==> src/rtl/airi5c_shifter_pipe_if.sv <==
// Operand/result bus of the pipelined barrel shifter: upstream valid/ready in,
// downstream valid/ready out, plus the flush strobe.
interface airi5c_shifter_pipe_if #(
    parameter int n = 32,
    parameter int s = 5
);
    logic         kill;
    logic         valid_in;
    logic         ready_out;
    logic [n-1:0] in;
    logic [s-1:0] sel;
    logic         dir;
    logic         sgn;
    logic         valid_out;
    logic         ready_in;
    logic [n-1:0] out;
    logic         sticky_bit;

    modport master (
        output kill, valid_in, in, sel, dir, sgn, ready_in,
        input  ready_out, valid_out, out, sticky_bit
    );

    modport slave (
        input  kill, valid_in, in, sel, dir, sgn, ready_in,
        output ready_out, valid_out, out, sticky_bit
    );
endinterface

==> src/rtl/airi5c_shifter_pipe.sv <==
// Pipelined bidirectional barrel shifter with sticky (lost-bit) output,
// valid/ready flow control and a synchronous kill.
module airi5c_shifter_pipe #(
    parameter int n      = 32,
    parameter int s      = 5,
    parameter int STAGES = 2
) (
    input  logic                  clk,
    input  logic                  n_reset,
    airi5c_shifter_pipe_if.slave  bus
);
    localparam int G = (s + STAGES - 1) / STAGES;

    // Applies log levels lo..hi-1. Every register stage carries the full sel, so
    // the lower sel bits tell how many fill bits already sit at the top of a right
    // shift; those are masked out of the sticky so sign fill never counts as lost.
    function automatic logic [n:0] shift_grp(input logic [n-1:0] d_in, input logic [s-1:0] sl,
                                             input logic dr, input logic sg, input int lo, input int hi);
        logic [n-1:0] d, keep, lmask;
        logic         lost;
        int           amt, filled;
        d      = d_in;
        lost   = 1'b0;
        filled = 0;
        for (int i = 0; i < s; i++) begin
            amt = 1 << i;
            if (i >= lo && i < hi && sl[i]) begin
                keep = (dr || filled == 0) ? '1 : (filled >= n) ? '0 : ({n{1'b1}} >> filled);
                if (amt >= n) begin
                    lost = lost | (|(d & keep));
                    d    = dr ? '0 : {n{sg}};
                end else if (dr) begin
                    lost = lost | (|(d >> (n - amt)));
                    d    = d << amt;
                end else begin
                    lmask = ~({n{1'b1}} << amt);
                    lost  = lost | (|(d & keep & lmask));
                    d     = (d >> amt) | ({n{sg}} << (n - amt));
                end
            end
            if (sl[i]) filled = filled + amt;
        end
        return {lost, d};
    endfunction

    logic [STAGES-1:0]        r_vld, r_dir, r_sgn, r_sticky;
    logic [STAGES-1:0][n-1:0] r_data;
    logic [STAGES-1:0][s-1:0] r_sel;

    logic [STAGES-1:0]        w_adv, w_vld_in, w_dir_in, w_sgn_in, w_st_in, w_st_nx;
    logic [STAGES-1:0][n-1:0] w_d_in, w_d_nx;
    logic [STAGES-1:0][s-1:0] w_sel_in;

    // A stage may load when it, or any stage after it, has a hole, or the sink takes the output.
    always_comb begin
        w_adv = '0;
        for (int k = 0; k < STAGES; k++) begin
            w_adv[k] = bus.ready_in;
            for (int j = k; j < STAGES; j++)
                if (!r_vld[j]) w_adv[k] = 1'b1;
        end
    end

    generate
        for (genvar k = 0; k < STAGES; k++) begin : g_stage
            localparam int LO = k * G;
            localparam int HI = ((k + 1) * G < s) ? (k + 1) * G : s;
            logic w_lost;

            if (k == 0) begin : g_head
                assign w_d_in[k]   = bus.in;
                assign w_sel_in[k] = bus.sel;
                assign w_dir_in[k] = bus.dir;
                assign w_sgn_in[k] = bus.sgn;
                assign w_st_in[k]  = 1'b0;
                assign w_vld_in[k] = bus.valid_in;
            end else begin : g_body
                assign w_d_in[k]   = r_data[k-1];
                assign w_sel_in[k] = r_sel[k-1];
                assign w_dir_in[k] = r_dir[k-1];
                assign w_sgn_in[k] = r_sgn[k-1];
                assign w_st_in[k]  = r_sticky[k-1];
                assign w_vld_in[k] = r_vld[k-1];
            end

            assign {w_lost, w_d_nx[k]} = shift_grp(w_d_in[k], w_sel_in[k], w_dir_in[k], w_sgn_in[k], LO, HI);
            assign w_st_nx[k] = w_st_in[k] | w_lost;
        end
    endgenerate

    always_ff @(posedge clk or negedge n_reset) begin
        if (!n_reset) begin
            r_vld    <= '0;
            r_dir    <= '0;
            r_sgn    <= '0;
            r_sticky <= '0;
            r_data   <= '0;
            r_sel    <= '0;
        end else begin
            for (int k = 0; k < STAGES; k++) begin
                if (bus.kill)
                    r_vld[k] <= 1'b0;
                else if (w_adv[k])
                    r_vld[k] <= w_vld_in[k];
                if (w_adv[k]) begin
                    r_data[k]   <= w_d_nx[k];
                    r_sel[k]    <= w_sel_in[k];
                    r_dir[k]    <= w_dir_in[k];
                    r_sgn[k]    <= w_sgn_in[k];
                    r_sticky[k] <= w_st_nx[k];
                end
            end
        end
    end

    assign bus.ready_out  = w_adv[0] & ~bus.kill;
    assign bus.valid_out  = r_vld[STAGES-1];
    assign bus.out        = r_data[STAGES-1];
    assign bus.sticky_bit = r_sticky[STAGES-1];

    // Control fields of the final stage have no consumer.
    logic w_unused;
    assign w_unused = ^{r_sel[STAGES-1], r_dir[STAGES-1], r_sgn[STAGES-1]};
endmodule

==> src/flat_wrapper.sv <==
// flat-port wrapper written by rule: the top's interface ports become plain ports
module airi5c_shifter_pipe_flat 
#(
    parameter int n      = 32,
    parameter int s      = 5,
    parameter int STAGES = 2
)
  (clk, n_reset, bus_kill, bus_valid_in, bus_in, bus_sel, bus_dir, bus_sgn, bus_ready_in, bus_ready_out, bus_valid_out, bus_out, bus_sticky_bit);
  airi5c_shifter_pipe_if #(.n(n), .s(s)) bus_i ();
  input  logic clk;
  input  logic n_reset;
  input wire logic [$bits(bus_i.kill)-1:0] bus_kill;
  input wire logic [$bits(bus_i.valid_in)-1:0] bus_valid_in;
  input wire logic [$bits(bus_i.in)-1:0] bus_in;
  input wire logic [$bits(bus_i.sel)-1:0] bus_sel;
  input wire logic [$bits(bus_i.dir)-1:0] bus_dir;
  input wire logic [$bits(bus_i.sgn)-1:0] bus_sgn;
  input wire logic [$bits(bus_i.ready_in)-1:0] bus_ready_in;
  output wire logic [$bits(bus_i.ready_out)-1:0] bus_ready_out;
  output wire logic [$bits(bus_i.valid_out)-1:0] bus_valid_out;
  output wire logic [$bits(bus_i.out)-1:0] bus_out;
  output wire logic [$bits(bus_i.sticky_bit)-1:0] bus_sticky_bit;
  assign bus_i.kill = bus_kill;
  assign bus_i.valid_in = bus_valid_in;
  assign bus_i.in = bus_in;
  assign bus_i.sel = bus_sel;
  assign bus_i.dir = bus_dir;
  assign bus_i.sgn = bus_sgn;
  assign bus_i.ready_in = bus_ready_in;
  assign bus_ready_out = bus_i.ready_out;
  assign bus_valid_out = bus_i.valid_out;
  assign bus_out = bus_i.out;
  assign bus_sticky_bit = bus_i.sticky_bit;
  airi5c_shifter_pipe #(.n(n), .s(s), .STAGES(STAGES)) u_core (.clk(clk), .n_reset(n_reset), .bus(bus_i));
endmodule
==> config.mk <==
export PLATFORM = asap7
export DESIGN_NAME = airi5c_shifter_pipe_flat
export DESIGN_NICKNAME = d
export VERILOG_FILES = /design/src/rtl/airi5c_shifter_pipe_if.sv /design/src/rtl/airi5c_shifter_pipe.sv /design/src/flat_wrapper.sv
export SDC_FILE = /design/constraint.sdc
export NUM_CORES = 1
export LEC_CHECK = 0
export ABC_CLOCK_PERIOD_IN_PS = 400
export BUFFER_PORTS_ARGS = -buffer_cell BUFx2_ASAP7_75t_R
export CORE_ASPECT_RATIO = 2
export CORE_MARGIN = 2.5
export CORE_UTILIZATION = 31
export CORNER = WC
export CTS_BUF_LIST = BUFx16f_ASAP7_75t_R
export CTS_CLUSTER_DIAMETER = 30
export DETAILED_ROUTE_END_ITERATION = 16
export GPL_TIMING_DRIVEN = 0
export PLACE_DENSITY = 0.5
export SETUP_SLACK_MARGIN = 5.0
export SYNTH_ARGS = -nofsm -noshare
export SYNTH_HDL_FRONTEND = slang
export SYNTH_SLANG_ARGS = --single-unit
==> constraint.sdc <==
# times in ps, capacitances in fF
create_clock -name clk -period 400 [get_ports clk]
set_input_delay 20 -clock clk [delete_from_list [all_inputs] [get_ports clk]]
set_output_delay 20 -clock clk [all_outputs]
set_load 1 [all_outputs]
==> metrics.txt, run 1 <==
initial core utilization 0.317; Worst-Skew Late Latency between 60 and 70 ps; Worst Tran Pin Value 113 ps; Final Hold Fails 0; port bufs 78; Die H 31.4 µm; Die Width about 18 µm; # diodes 0; Main synth FF type DFFASRHQNx1; PD cells between 5000 and 6000 mW/mm²; CTS Buf Count 9; CP arrival 535 ps; status finished with violations; setup TNS -280 ps; die area approximately 570 µm²; Mapped Area 108 µm²; Worst Setup SP u_core.r_sel[3]; total power 651 µW; Avg WL per Cell 3.07 µm; part of the Yosys area used for sequential elements 0.253; # fillers about 1900; critical path type flip-flop to flip-flop; Worst Skew about 5.3 ps; Fmax achieved between 2000 and 2500 MHz; Syn Inst Count between 900 and 1000; commonest non-fill, non-tap cells in the layout BUFx2, INVx1, OA211x2; Yosys warnings 1; Starting DRT DRC Count between 200 and 250; first drt pass iteration count 4; clock-pin transition on the worst setup and hold timing paths 14 ps; core area 340 µm²; FF+latch count, synth 72; Max Root-Sink Buffers 2; share of cells above drive strength 1 0.428; CTS tree done; overall overflow remaining after global route 0; first-pass GRT wire length 5.55 mm; worst hold slack between 4 and 5 ps; H-tree Lvls 3; CTS Sinks between 70 and 80; DRT antenna net count 0; design area about 130 µm²; HPWL Detailed roughly 3.5 mm; worst vdd ir around 2.7 mV; WL final 3.98 mm; endpoint type of the worst setup path flip-flop; failing checks setup timing; GR Util All Layers 0.0816; fin crit period about 480 ps; R2R Path Start u_core.r_sel[3]; crit-path max FO 10; vias per cell between 7 and 8; mean post-synth cell area 0.118 µm²; Slew HR 0.647; max_cap viols 0; placed cell area 123 µm²; synth-to-layout area growth 20.4%; root buffer cell BUFx16f; leakage about 1.3 µW; final core area utilization 0.382; post-route setup slack -80.1 ps; final period utilization 1.20; hold crit path type input pin to async pin; commonest non-fill, non-tap cell in the layout BUFx2; synth unique cells 38; asr flop ratio synth 1.00; largest net degree at the start of global routing 31; RD Place Congestion 0.582; final setup vio count 17; via count approximately 9600; vias in the first global route about 8700; CP Data Required Time ~450 ps; count of final max-slew check failures 0; number of remaining DRC errors 0; row cnt 96; fin nets between 1000 and 1500; Ports 79; RSZ-0062 raised after global routing true; Critical Path Start Type flip-flop
[logic make-up (layout without fill, tap and decap cells)]
logic type             Yosys count  after routing  synth area share
AOI/OAI and AO/OA              382            382             0.426
buffers and inverters          218            339             0.121
DFF                             72             72             0.253
other                            1             72          0.000405
and+or+nand+nor                239            239             0.200
[final cells by class]
type	instances	area [µm²]	area share
clock buffer	9	2.89	0.0222
timing repair buffer	107	8.72	0.0671
buffer	110	9.43	0.0726
inverter	108	4.81	0.0370
clock inverter	5	0.248	0.00191
multi-input combinational	621	67.8	0.522
tap	192	5.60	0.0431
sequential	72	27.3	0.210
tie	72	3.15	0.0242
[path summary, 6_finish.rpt]
check	slack, ps	cells after the start	end
min in group clk	7	3	u_core.r_data[5]
min reg2reg	92	1	u_core.r_data[19]
max reg2reg	-80	6	u_core.r_sticky[1]
min	4	3	u_core.r_data[3]
max in group asynchronous	345	3	u_core.bus.out[20]
max	-80	6	u_core.r_sticky[1]
[flip-flops by register name, summed over array words and instances, names as in the netlist]
signal / cells
u_core.bus.out: 32
u_core.r_data: 32
u_core.r_dir: 1
u_core.r_sel: 2
u_core.r_sgn: 1
u_core.r_sticky: 2
u_core.r_vld: 2
[repair_timing]
action / 4_1_cts / 5_1_grt
setup buffers: 4 / 15
pin swaps: 4 / 10
hold buffers: 8 / 0
gates resized for setup: 31 / 21
hold endpoints to repair: 18 / 0
endpoints found under the setup margin: 52 / 31
[Yosys cell counts, drive strengths merged, types with 4 or more instances]
cell,n,share of area
OA211,93,0.10
DFFASRHQN,72,0.25
BUF,110,0.077
NOR3,4,0.0059
OR3,35,0.028
AND3,14,0.011
AO21,81,0.066
NOR2,64,0.052
OA33,28,0.038
OAI22,13,0.018
NAND2,60,0.049
INV,108,0.044
AOI211,16,0.026
AO22,18,0.022
OA21,51,0.048
OR2,32,0.026
AOI21,16,0.017
OR4,6,0.0057
AND2,16,0.013
AO221,23,0.031
OAI21,24,0.026
OA31,5,0.010
[per-layer routing]
metal  routed length [µm]  up-vias  global-route usage
M6                      0        0                   0
M5                    269        0              0.0392
M7                      0        -                   0
M2                   1040     5366               0.113
M3                   2450      486               0.215
M4                    215      108              0.0176
M1                      -     3593                   -
[critical path, stage by stage, from the launching register on]
cell	delay, ps
DFFASRHQNx1	109
BUFx2	62
BUFx2	58
AO21x1	55
OR5x1	75
OA31x2	48
OA33x2	57
[power by group]
group	leakage (µW)	internal, µW	switching [µW]
combinational	1.03	135	142
clock	0.0661	122	65.8
sequential	0.171	166	18.5
[stage by stage]
stage / cells / setup WS [ps]
after floorplan: 983 / -36.5
after global routing: 1296 / -83.0
final: 1296 / -80.1
after detailed placement: 1255 / -107
after CTS: 1281 / -77.2
after global placement: 1253 / -104
(Power assumes the default switching activity.)
==> inputs of run 2 (changes only) <==
--- a/config.mk
+++ b/config.mk
@@ -7,12 +7,13 @@
 export LEC_CHECK = 0
 export ABC_CLOCK_PERIOD_IN_PS = 400
 export BUFFER_PORTS_ARGS = -buffer_cell BUFx2_ASAP7_75t_R
-export CORE_ASPECT_RATIO = 2
+export CORE_ASPECT_RATIO = 1.25
 export CORE_MARGIN = 2.5
 export CORE_UTILIZATION = 31
 export CORNER = WC
 export CTS_BUF_LIST = BUFx16f_ASAP7_75t_R
 export CTS_CLUSTER_DIAMETER = 30
+export CTS_CLUSTER_SIZE = 24
 export DETAILED_ROUTE_END_ITERATION = 16
 export GPL_TIMING_DRIVEN = 0
 export PLACE_DENSITY = 0.5
==> run 2 against run 1 <==
  * The flow still finishes with violations (setup timing)
  * Critical path depth grew 1
  * Highest routed layer unchanged
  * Non-clock buffer count fell by 6
  * Critical endpoint unchanged
  * Die area down 1.8%
==> metrics.txt, run 2 (synthesis results as in run 1) <==
Final Hold Fails 0 (unchanged); first drt pass iteration count 4 (unchanged); H-tree Lvls 3 (unchanged); via count 9579 (+0.27%); CP max-delay cell DFFASRHQNx1; number of remaining DRC errors 0 (unchanged); Slew HR 0.642 (-0.00447); NetSw 228 µW (+0.63%); initial core utilization 0.316 (-0.00108); Worst Tran Pin Value 114 ps (+1.43 ps); port bufs 78 (unchanged); Reg2Reg Depth 7 (+1); Worst-Skew Late Latency 67 ps (about the same); Die H 25.9 µm (-18%); Worst path max stage delay 97 ps (-11 ps); worst r2r dst u_core.r_sticky[1]; dpl ws -83.7 ps (+23.1 ps); vias per cell 7.65 (+3.8%); PD cells 5090 mW/mm² (+1.6%); Logic pwr share 0.421 (-0.007); CTS Buf Count 9 (unchanged); max_cap viols 0 (unchanged); Critical Path Start Type flip-flop; status finished with violations; root buffer cell BUFx16f; Sw Ratio 0.349 (+0.000972); endpoint type of the worst setup path flip-flop; fin crit period 471 ps (-8.86 ps); leakage 1.26 µW (-0.77%); core area 341 µm² (+0.34%); RSZ-0062 raised after global routing true; clock-pin transition on the worst setup and hold timing paths 15 ps (about the same); first-pass GRT wire length 5.32 mm (-4.1%); DRT antenna net count 0 (unchanged); sequential power share 0.282 (about the same); fin nets 1139 (-0.52%); HPWL Detailed 3.08 mm (-11%); Worst Setup SP u_core.r_dir[0]; Worst Skew 4.80 ps (-0.504 ps); die area 561 µm² (-1.8%); post-route setup slack -71.2 ps (+8.86 ps); final period utilization 1.18 (-0.0221); setup TNS -321 ps (-40.8 ps); vias in the first global route 8402 (-3.8%); CP Depth 7 (+1); count of final max-slew check failures 0 (unchanged); largest net degree at the start of global routing 30 (-3.2%); most used cell, CP BUFx6f; Starting DRT DRC Count 354 (+63%); CP arrival 525 ps (-10 ps); Fmax achieved 2120 MHz (+1.9%); Ports 79 (unchanged); worst vdd ir 3.70 mV (+39%); commonest non-fill, non-tap cells in the layout BUFx2, INVx1, OA211x2; cells along the critical path BUFx6f -> BUFx6f -> OA211x2 -> AO21x1 -> OR5x1 -> OA31x2 -> OA33x2; Internal 424 µW (+0.21%); WL final 3.70 mm (-7.0%); Die Width 21.7 µm (+19%); CTS tree done; Hold EP u_core.r_data[5]; # diodes 0 (unchanged); Placed Instances 1215 (-3.2%); Clock power frac 0.297 (+0.008); row cnt 76 (-21%); R2R Path Start u_core.r_dir[0]; failing checks setup timing; crit-path max FO 10 (unchanged); hold crit path type input pin to flip-flop; Top delay family on crit path compound AO/OA/AOI/OAI gates; design area 128 µm² (-1.3%); R2R setup slack -71 ps (+9 ps); final setup vio count 17 (unchanged); critical path type flip-flop to flip-flop; commonest non-fill, non-tap cell in the layout BUFx2; WHS Path Cells 3; RD Place Congestion 0.610 (+4.7%); CP Data Required Time 454 ps (about the same); post-route insts no fill 1252 (-3.4%); synth-to-layout area growth 18.9%; Max Root-Sink Buffers 2 (unchanged); hold_sp bus_ready_in; placed cell area 122 µm² (-0.95%); overall overflow remaining after global route 0 (unchanged); share of cells above drive strength 1 0.430 (+0.00156); CTS Sinks 72 (unchanged); Avg WL per Cell 2.96 µm (-3.7%); Critical path buffers and inverters 2 (unchanged); GR Util All Layers 0.0761 (-0.00545)
[run 2: changes by cell type in the layout (fill, tap and decap cells not counted), moves of 2 or more]
cell    delta
INVx2      +4
INVx1      -3
BUFx3      +3
BUFx2      -4
BUFx6f     -2
BUFx4f     -3
[run 2: final cells by class]
| cell class | count | area, µm² |
|---|---|---|
| Buffer | 110 | 9.21 |
| Clock buffer | 9 | 2.89 |
| Clock inverter | 7 | 0.423 |
| Fill cell | 1856 | 213 |
| Inverter | 108 | 4.81 |
| Multi-Input combinational cell | 621 | 67.8 |
| Sequential cell | 72 | 27.3 |
| Tap cell | 152 | 4.43 |
| Tie cell | 72 | 3.15 |
| Timing Repair Buffer | 101 | 8.27 |
[run 2: worst reg2reg max path, stage delays in order (launching register included)]
cell,delay [ps]
DFFASRHQNx1,97
BUFx6f,47
BUFx6f,39
OA211x2,50
AO21x1,48
OR5x1,77
OA31x2,44
OA33x2,58
[run 2: worst max-delay path by stage]
stage | slack (ps) | endpoint
2_1_floorplan | -36 | u_core.r_sticky[1]
3_3_place_gp | -83 | u_core.bus.out[30]
3_5_place_dp | -84 | u_core.bus.out[30]
4_1_cts | -67 | u_core.r_sticky[1]
5_1_grt | -80 | u_core.r_sticky[1]
6_report | -71 | u_core.r_sticky[1]
[run 2: timing repair]
action,in CTS,in global routing
pin swaps,5,4
gates cloned,1,0
hold buffers,8,0
setup buffers,7,5
hold endpoints to repair,21,0
resized for setup,18,28
endpoints found under the setup margin,44,38
[run 2: power groups by stage]
stage | registers, µW | logic, µW | clock network, µW
global route | 186 | 288 | 202
CTS | 184 | 272 | 196
global placement | 186 | 267 | 0
detailed placement | 186 | 268 | 0
floorplan | 183 | 202 | 0
finish | 184 | 275 | 194
[run 2: layer usage]
metal,wire length [µm],GRT usage,part of all wire
M4,304,0.0208,0.082
M3,2000,0.177,0.54
M5,63,0.0131,0.017
M7,0,0,0
M2,1330,0.152,0.36
M6,0,0,0
[run 2: metrics by stage]
stage | util | hold WS (ps) | total power [µW]
2_1_floorplan | - | -8.25 | 385
3_3_place_gp | 0.355 | 37.7 | 453
3_5_place_dp | 0.357 | 35.4 | 455
4_1_cts | 0.372 | 1.35 | 653
5_1_grt | 0.376 | 4.42 | 676
6_report | 0.376 | 3.64 | 653
==> inputs of run 3 (changes only) <==
--- a/config.mk
+++ b/config.mk
@@ -6,7 +6,7 @@
 export NUM_CORES = 1
 export LEC_CHECK = 0
 export ABC_CLOCK_PERIOD_IN_PS = 400
-export BUFFER_PORTS_ARGS = -buffer_cell BUFx2_ASAP7_75t_R
+export BUFFER_PORTS_ARGS = -buffer_cell BUFx4_ASAP7_75t_R
 export CORE_ASPECT_RATIO = 1.25
 export CORE_MARGIN = 2.5
 export CORE_UTILIZATION = 31
==> run 3 against run 2 <==
  * The run still ends with setup timing unresolved
  * Cell area is 1.1% higher
  * Wire length is 0.54% higher
  * Count of clock-buffer cells in the layout stayed put
  * Combinational power is 4% higher
  * Clock skew is 0.11 ps higher
  * Power is 1.3% higher
  * Fmax is 1.1% lower
  * Non-clock buffer count is 2 lower
  * Final cell count is 0.16% lower
  * Hold slack better by 0.66 ps
  * Critical path type unchanged
==> metrics.txt, run 3 (synthesis results as in run 1) <==
status finished with violations; failing checks setup timing; die area 561 µm² (unchanged); initial core utilization 0.316 (unchanged); M3 Usage GRT 0.177 (-0.000679); Final Hold Fails 0 (unchanged); PD cells 5100 mW/mm² (+0.19%); number of remaining DRC errors 0 (unchanged); Worst Setup SP u_core.r_dir[0]; largest net degree at the start of global routing 73 (+140%); synth-to-layout area growth 20.2%; worst vdd ir 4.05 mV (+9.5%); hold crit path type input pin to flip-flop; first drt pass iteration count 4 (unchanged); worst hold slack 4.31 ps (+0.665 ps); CTS Buf Count 9 (unchanged); CP max-delay cell DFFASRHQNx1; # fillers 1795 (-3.3%); Placed Instances 1213 (-0.16%); CP Data Required Time 454 ps (about the same); max_cap viols 0 (unchanged); vias per cell 7.72 (+0.87%); HPWL Detailed 3.07 mm (-0.23%); port bufs 78 (unchanged); CTS tree done; R2R setup slack -77 ps (-5 ps); CTS Sinks 72 (unchanged); Critical path buffers and inverters 1 (-1); leakage 1.30 µW (+3.4%); placed cell area 123 µm² (+1.3%); post-route setup slack -76.7 ps (-5.45 ps); RD Place Congestion 0.620 (+1.6%); M4 usage 0.0201 (-0.000681); final core area utilization 0.380 (+0.00402); M2 Usage GRT 0.153 (+0.00101); commonest non-fill, non-tap cell in the layout INVx1; root buffer cell BUFx16f; Worst path max stage delay 98 ps (about the same); DRT antenna net count 0 (unchanged); row cnt 76 (unchanged); Starting DRT DRC Count 311 (-12%); Worst-Skew Late Latency 66 ps (about the same); Max Root-Sink Buffers 2 (unchanged); crit-path max FO 5 (-5); Die H 25.9 µm (unchanged); fin nets 1137 (-0.18%); commonest non-fill, non-tap cells in the layout INVx1, BUFx2, OA211x2; Fmax achieved 2100 MHz (-1.1%); fin crit period 477 ps (+5.45 ps); GR Util All Layers 0.0769 (+0.000742); core area 341 µm² (unchanged); final setup vio count 26 (+9); # diodes 0 (unchanged); overall overflow remaining after global route 0 (unchanged); RSZ-0062 raised after global routing true; GR peak layer M3; Critical Path Start Type flip-flop; setup TNS -437 ps (-116 ps); cells along the critical path BUFx3 -> NAND2x1 -> OA211x2 -> OR4x1 -> OR5x1 -> OA31x2 -> OA33x2; Worst Skew 4.91 ps (+0.108 ps); critical path type flip-flop to flip-flop; vias in the first global route 8399 (-0.036%); via count 9647 (+0.71%); post-route insts no fill 1250 (-0.16%); WL final 3.72 mm (+0.54%); Top delay family on crit path compound AO/OA/AOI/OAI gates; Slew HR 0.181 (-0.461); clock-pin transition on the worst setup and hold timing paths 15 ps (about the same); CP arrival 530 ps (+5 ps); Ports 79 (unchanged); H-tree Lvls 3 (unchanged); design area 130 µm² (+1.1%); R2R Path Start u_core.r_dir[0]; count of final max-slew check failures 0 (unchanged); first-pass GRT wire length 5.36 mm (+0.69%); Die Width 21.7 µm (unchanged); share of cells above drive strength 1 0.429 (-0.00104); final period utilization 1.19 (+0.0136); Avg WL per Cell 2.98 µm (+0.70%); Worst Tran Pin Value 262 ps (+148 ps); endpoint type of the worst setup path flip-flop; hold_sp bus_sgn
run 3: changes by cell type in the layout (fill, tap and decap cells not counted), sizes merged:
cell / previous run / this run
BUF: 220 / 218
run 3: final cells by class:
type,instances,area [µm²],area share
clock buffer,9,2.89,0.0223
sequential,72,27.3,0.211
tap,152,4.43,0.0342
tie,72,3.15,0.0243
timing repair buffer,99,9.61,0.0741
clock inverter,7,0.394,0.00304
inverter,108,4.80,0.0370
multi-input combinational,621,67.8,0.523
buffer,110,9.26,0.0714
run 3: path summary, 6_finish.rpt:
check | to | depth (start not counted)
hold reg to reg | u_core.r_data[19] | 1
min in group asynchronous | u_core.bus.out[27] | 1
max in group asynchronous | u_core.r_data[30] | 1
setup reg to reg | u_core.r_sticky[1] | 7
hold / removal | u_core.r_sgn[0] | 2
setup / recovery | u_core.r_sticky[1] | 7
run 3: repair_timing:
action,in CTS,in global routing
hold buffers,5,0
hold endpoints to repair,4,0
cloned,2,0
setup endpoints to repair,45,40
pin swaps,7,3
gates resized for setup,32,16
setup buffers,9,5
run 3: per-layer routing:
metal	vias to the layer above	wire [µm]	part of all wire
M7	-	2	0.00054
M6	2	0	0
M5	2	100	0.027
M4	66	298	0.080
M3	561	2010	0.54
M2	5437	1310	0.35
M1	3579	-	-
run 3: power by group:
group	internal, µW	total [µW]	switching (µW)
clock network	124	192	68.8
logic	144	285	139
registers	166	184	18.2
run 3: stage by stage:
step,total power (µW),setup WS (ps)
after global placement,464,-84.3
after CTS,662,-69.5
after floorplan,385,-36.5
final,661,-76.7
after detailed placement,464,-85.8
after global routing,684,-81.6
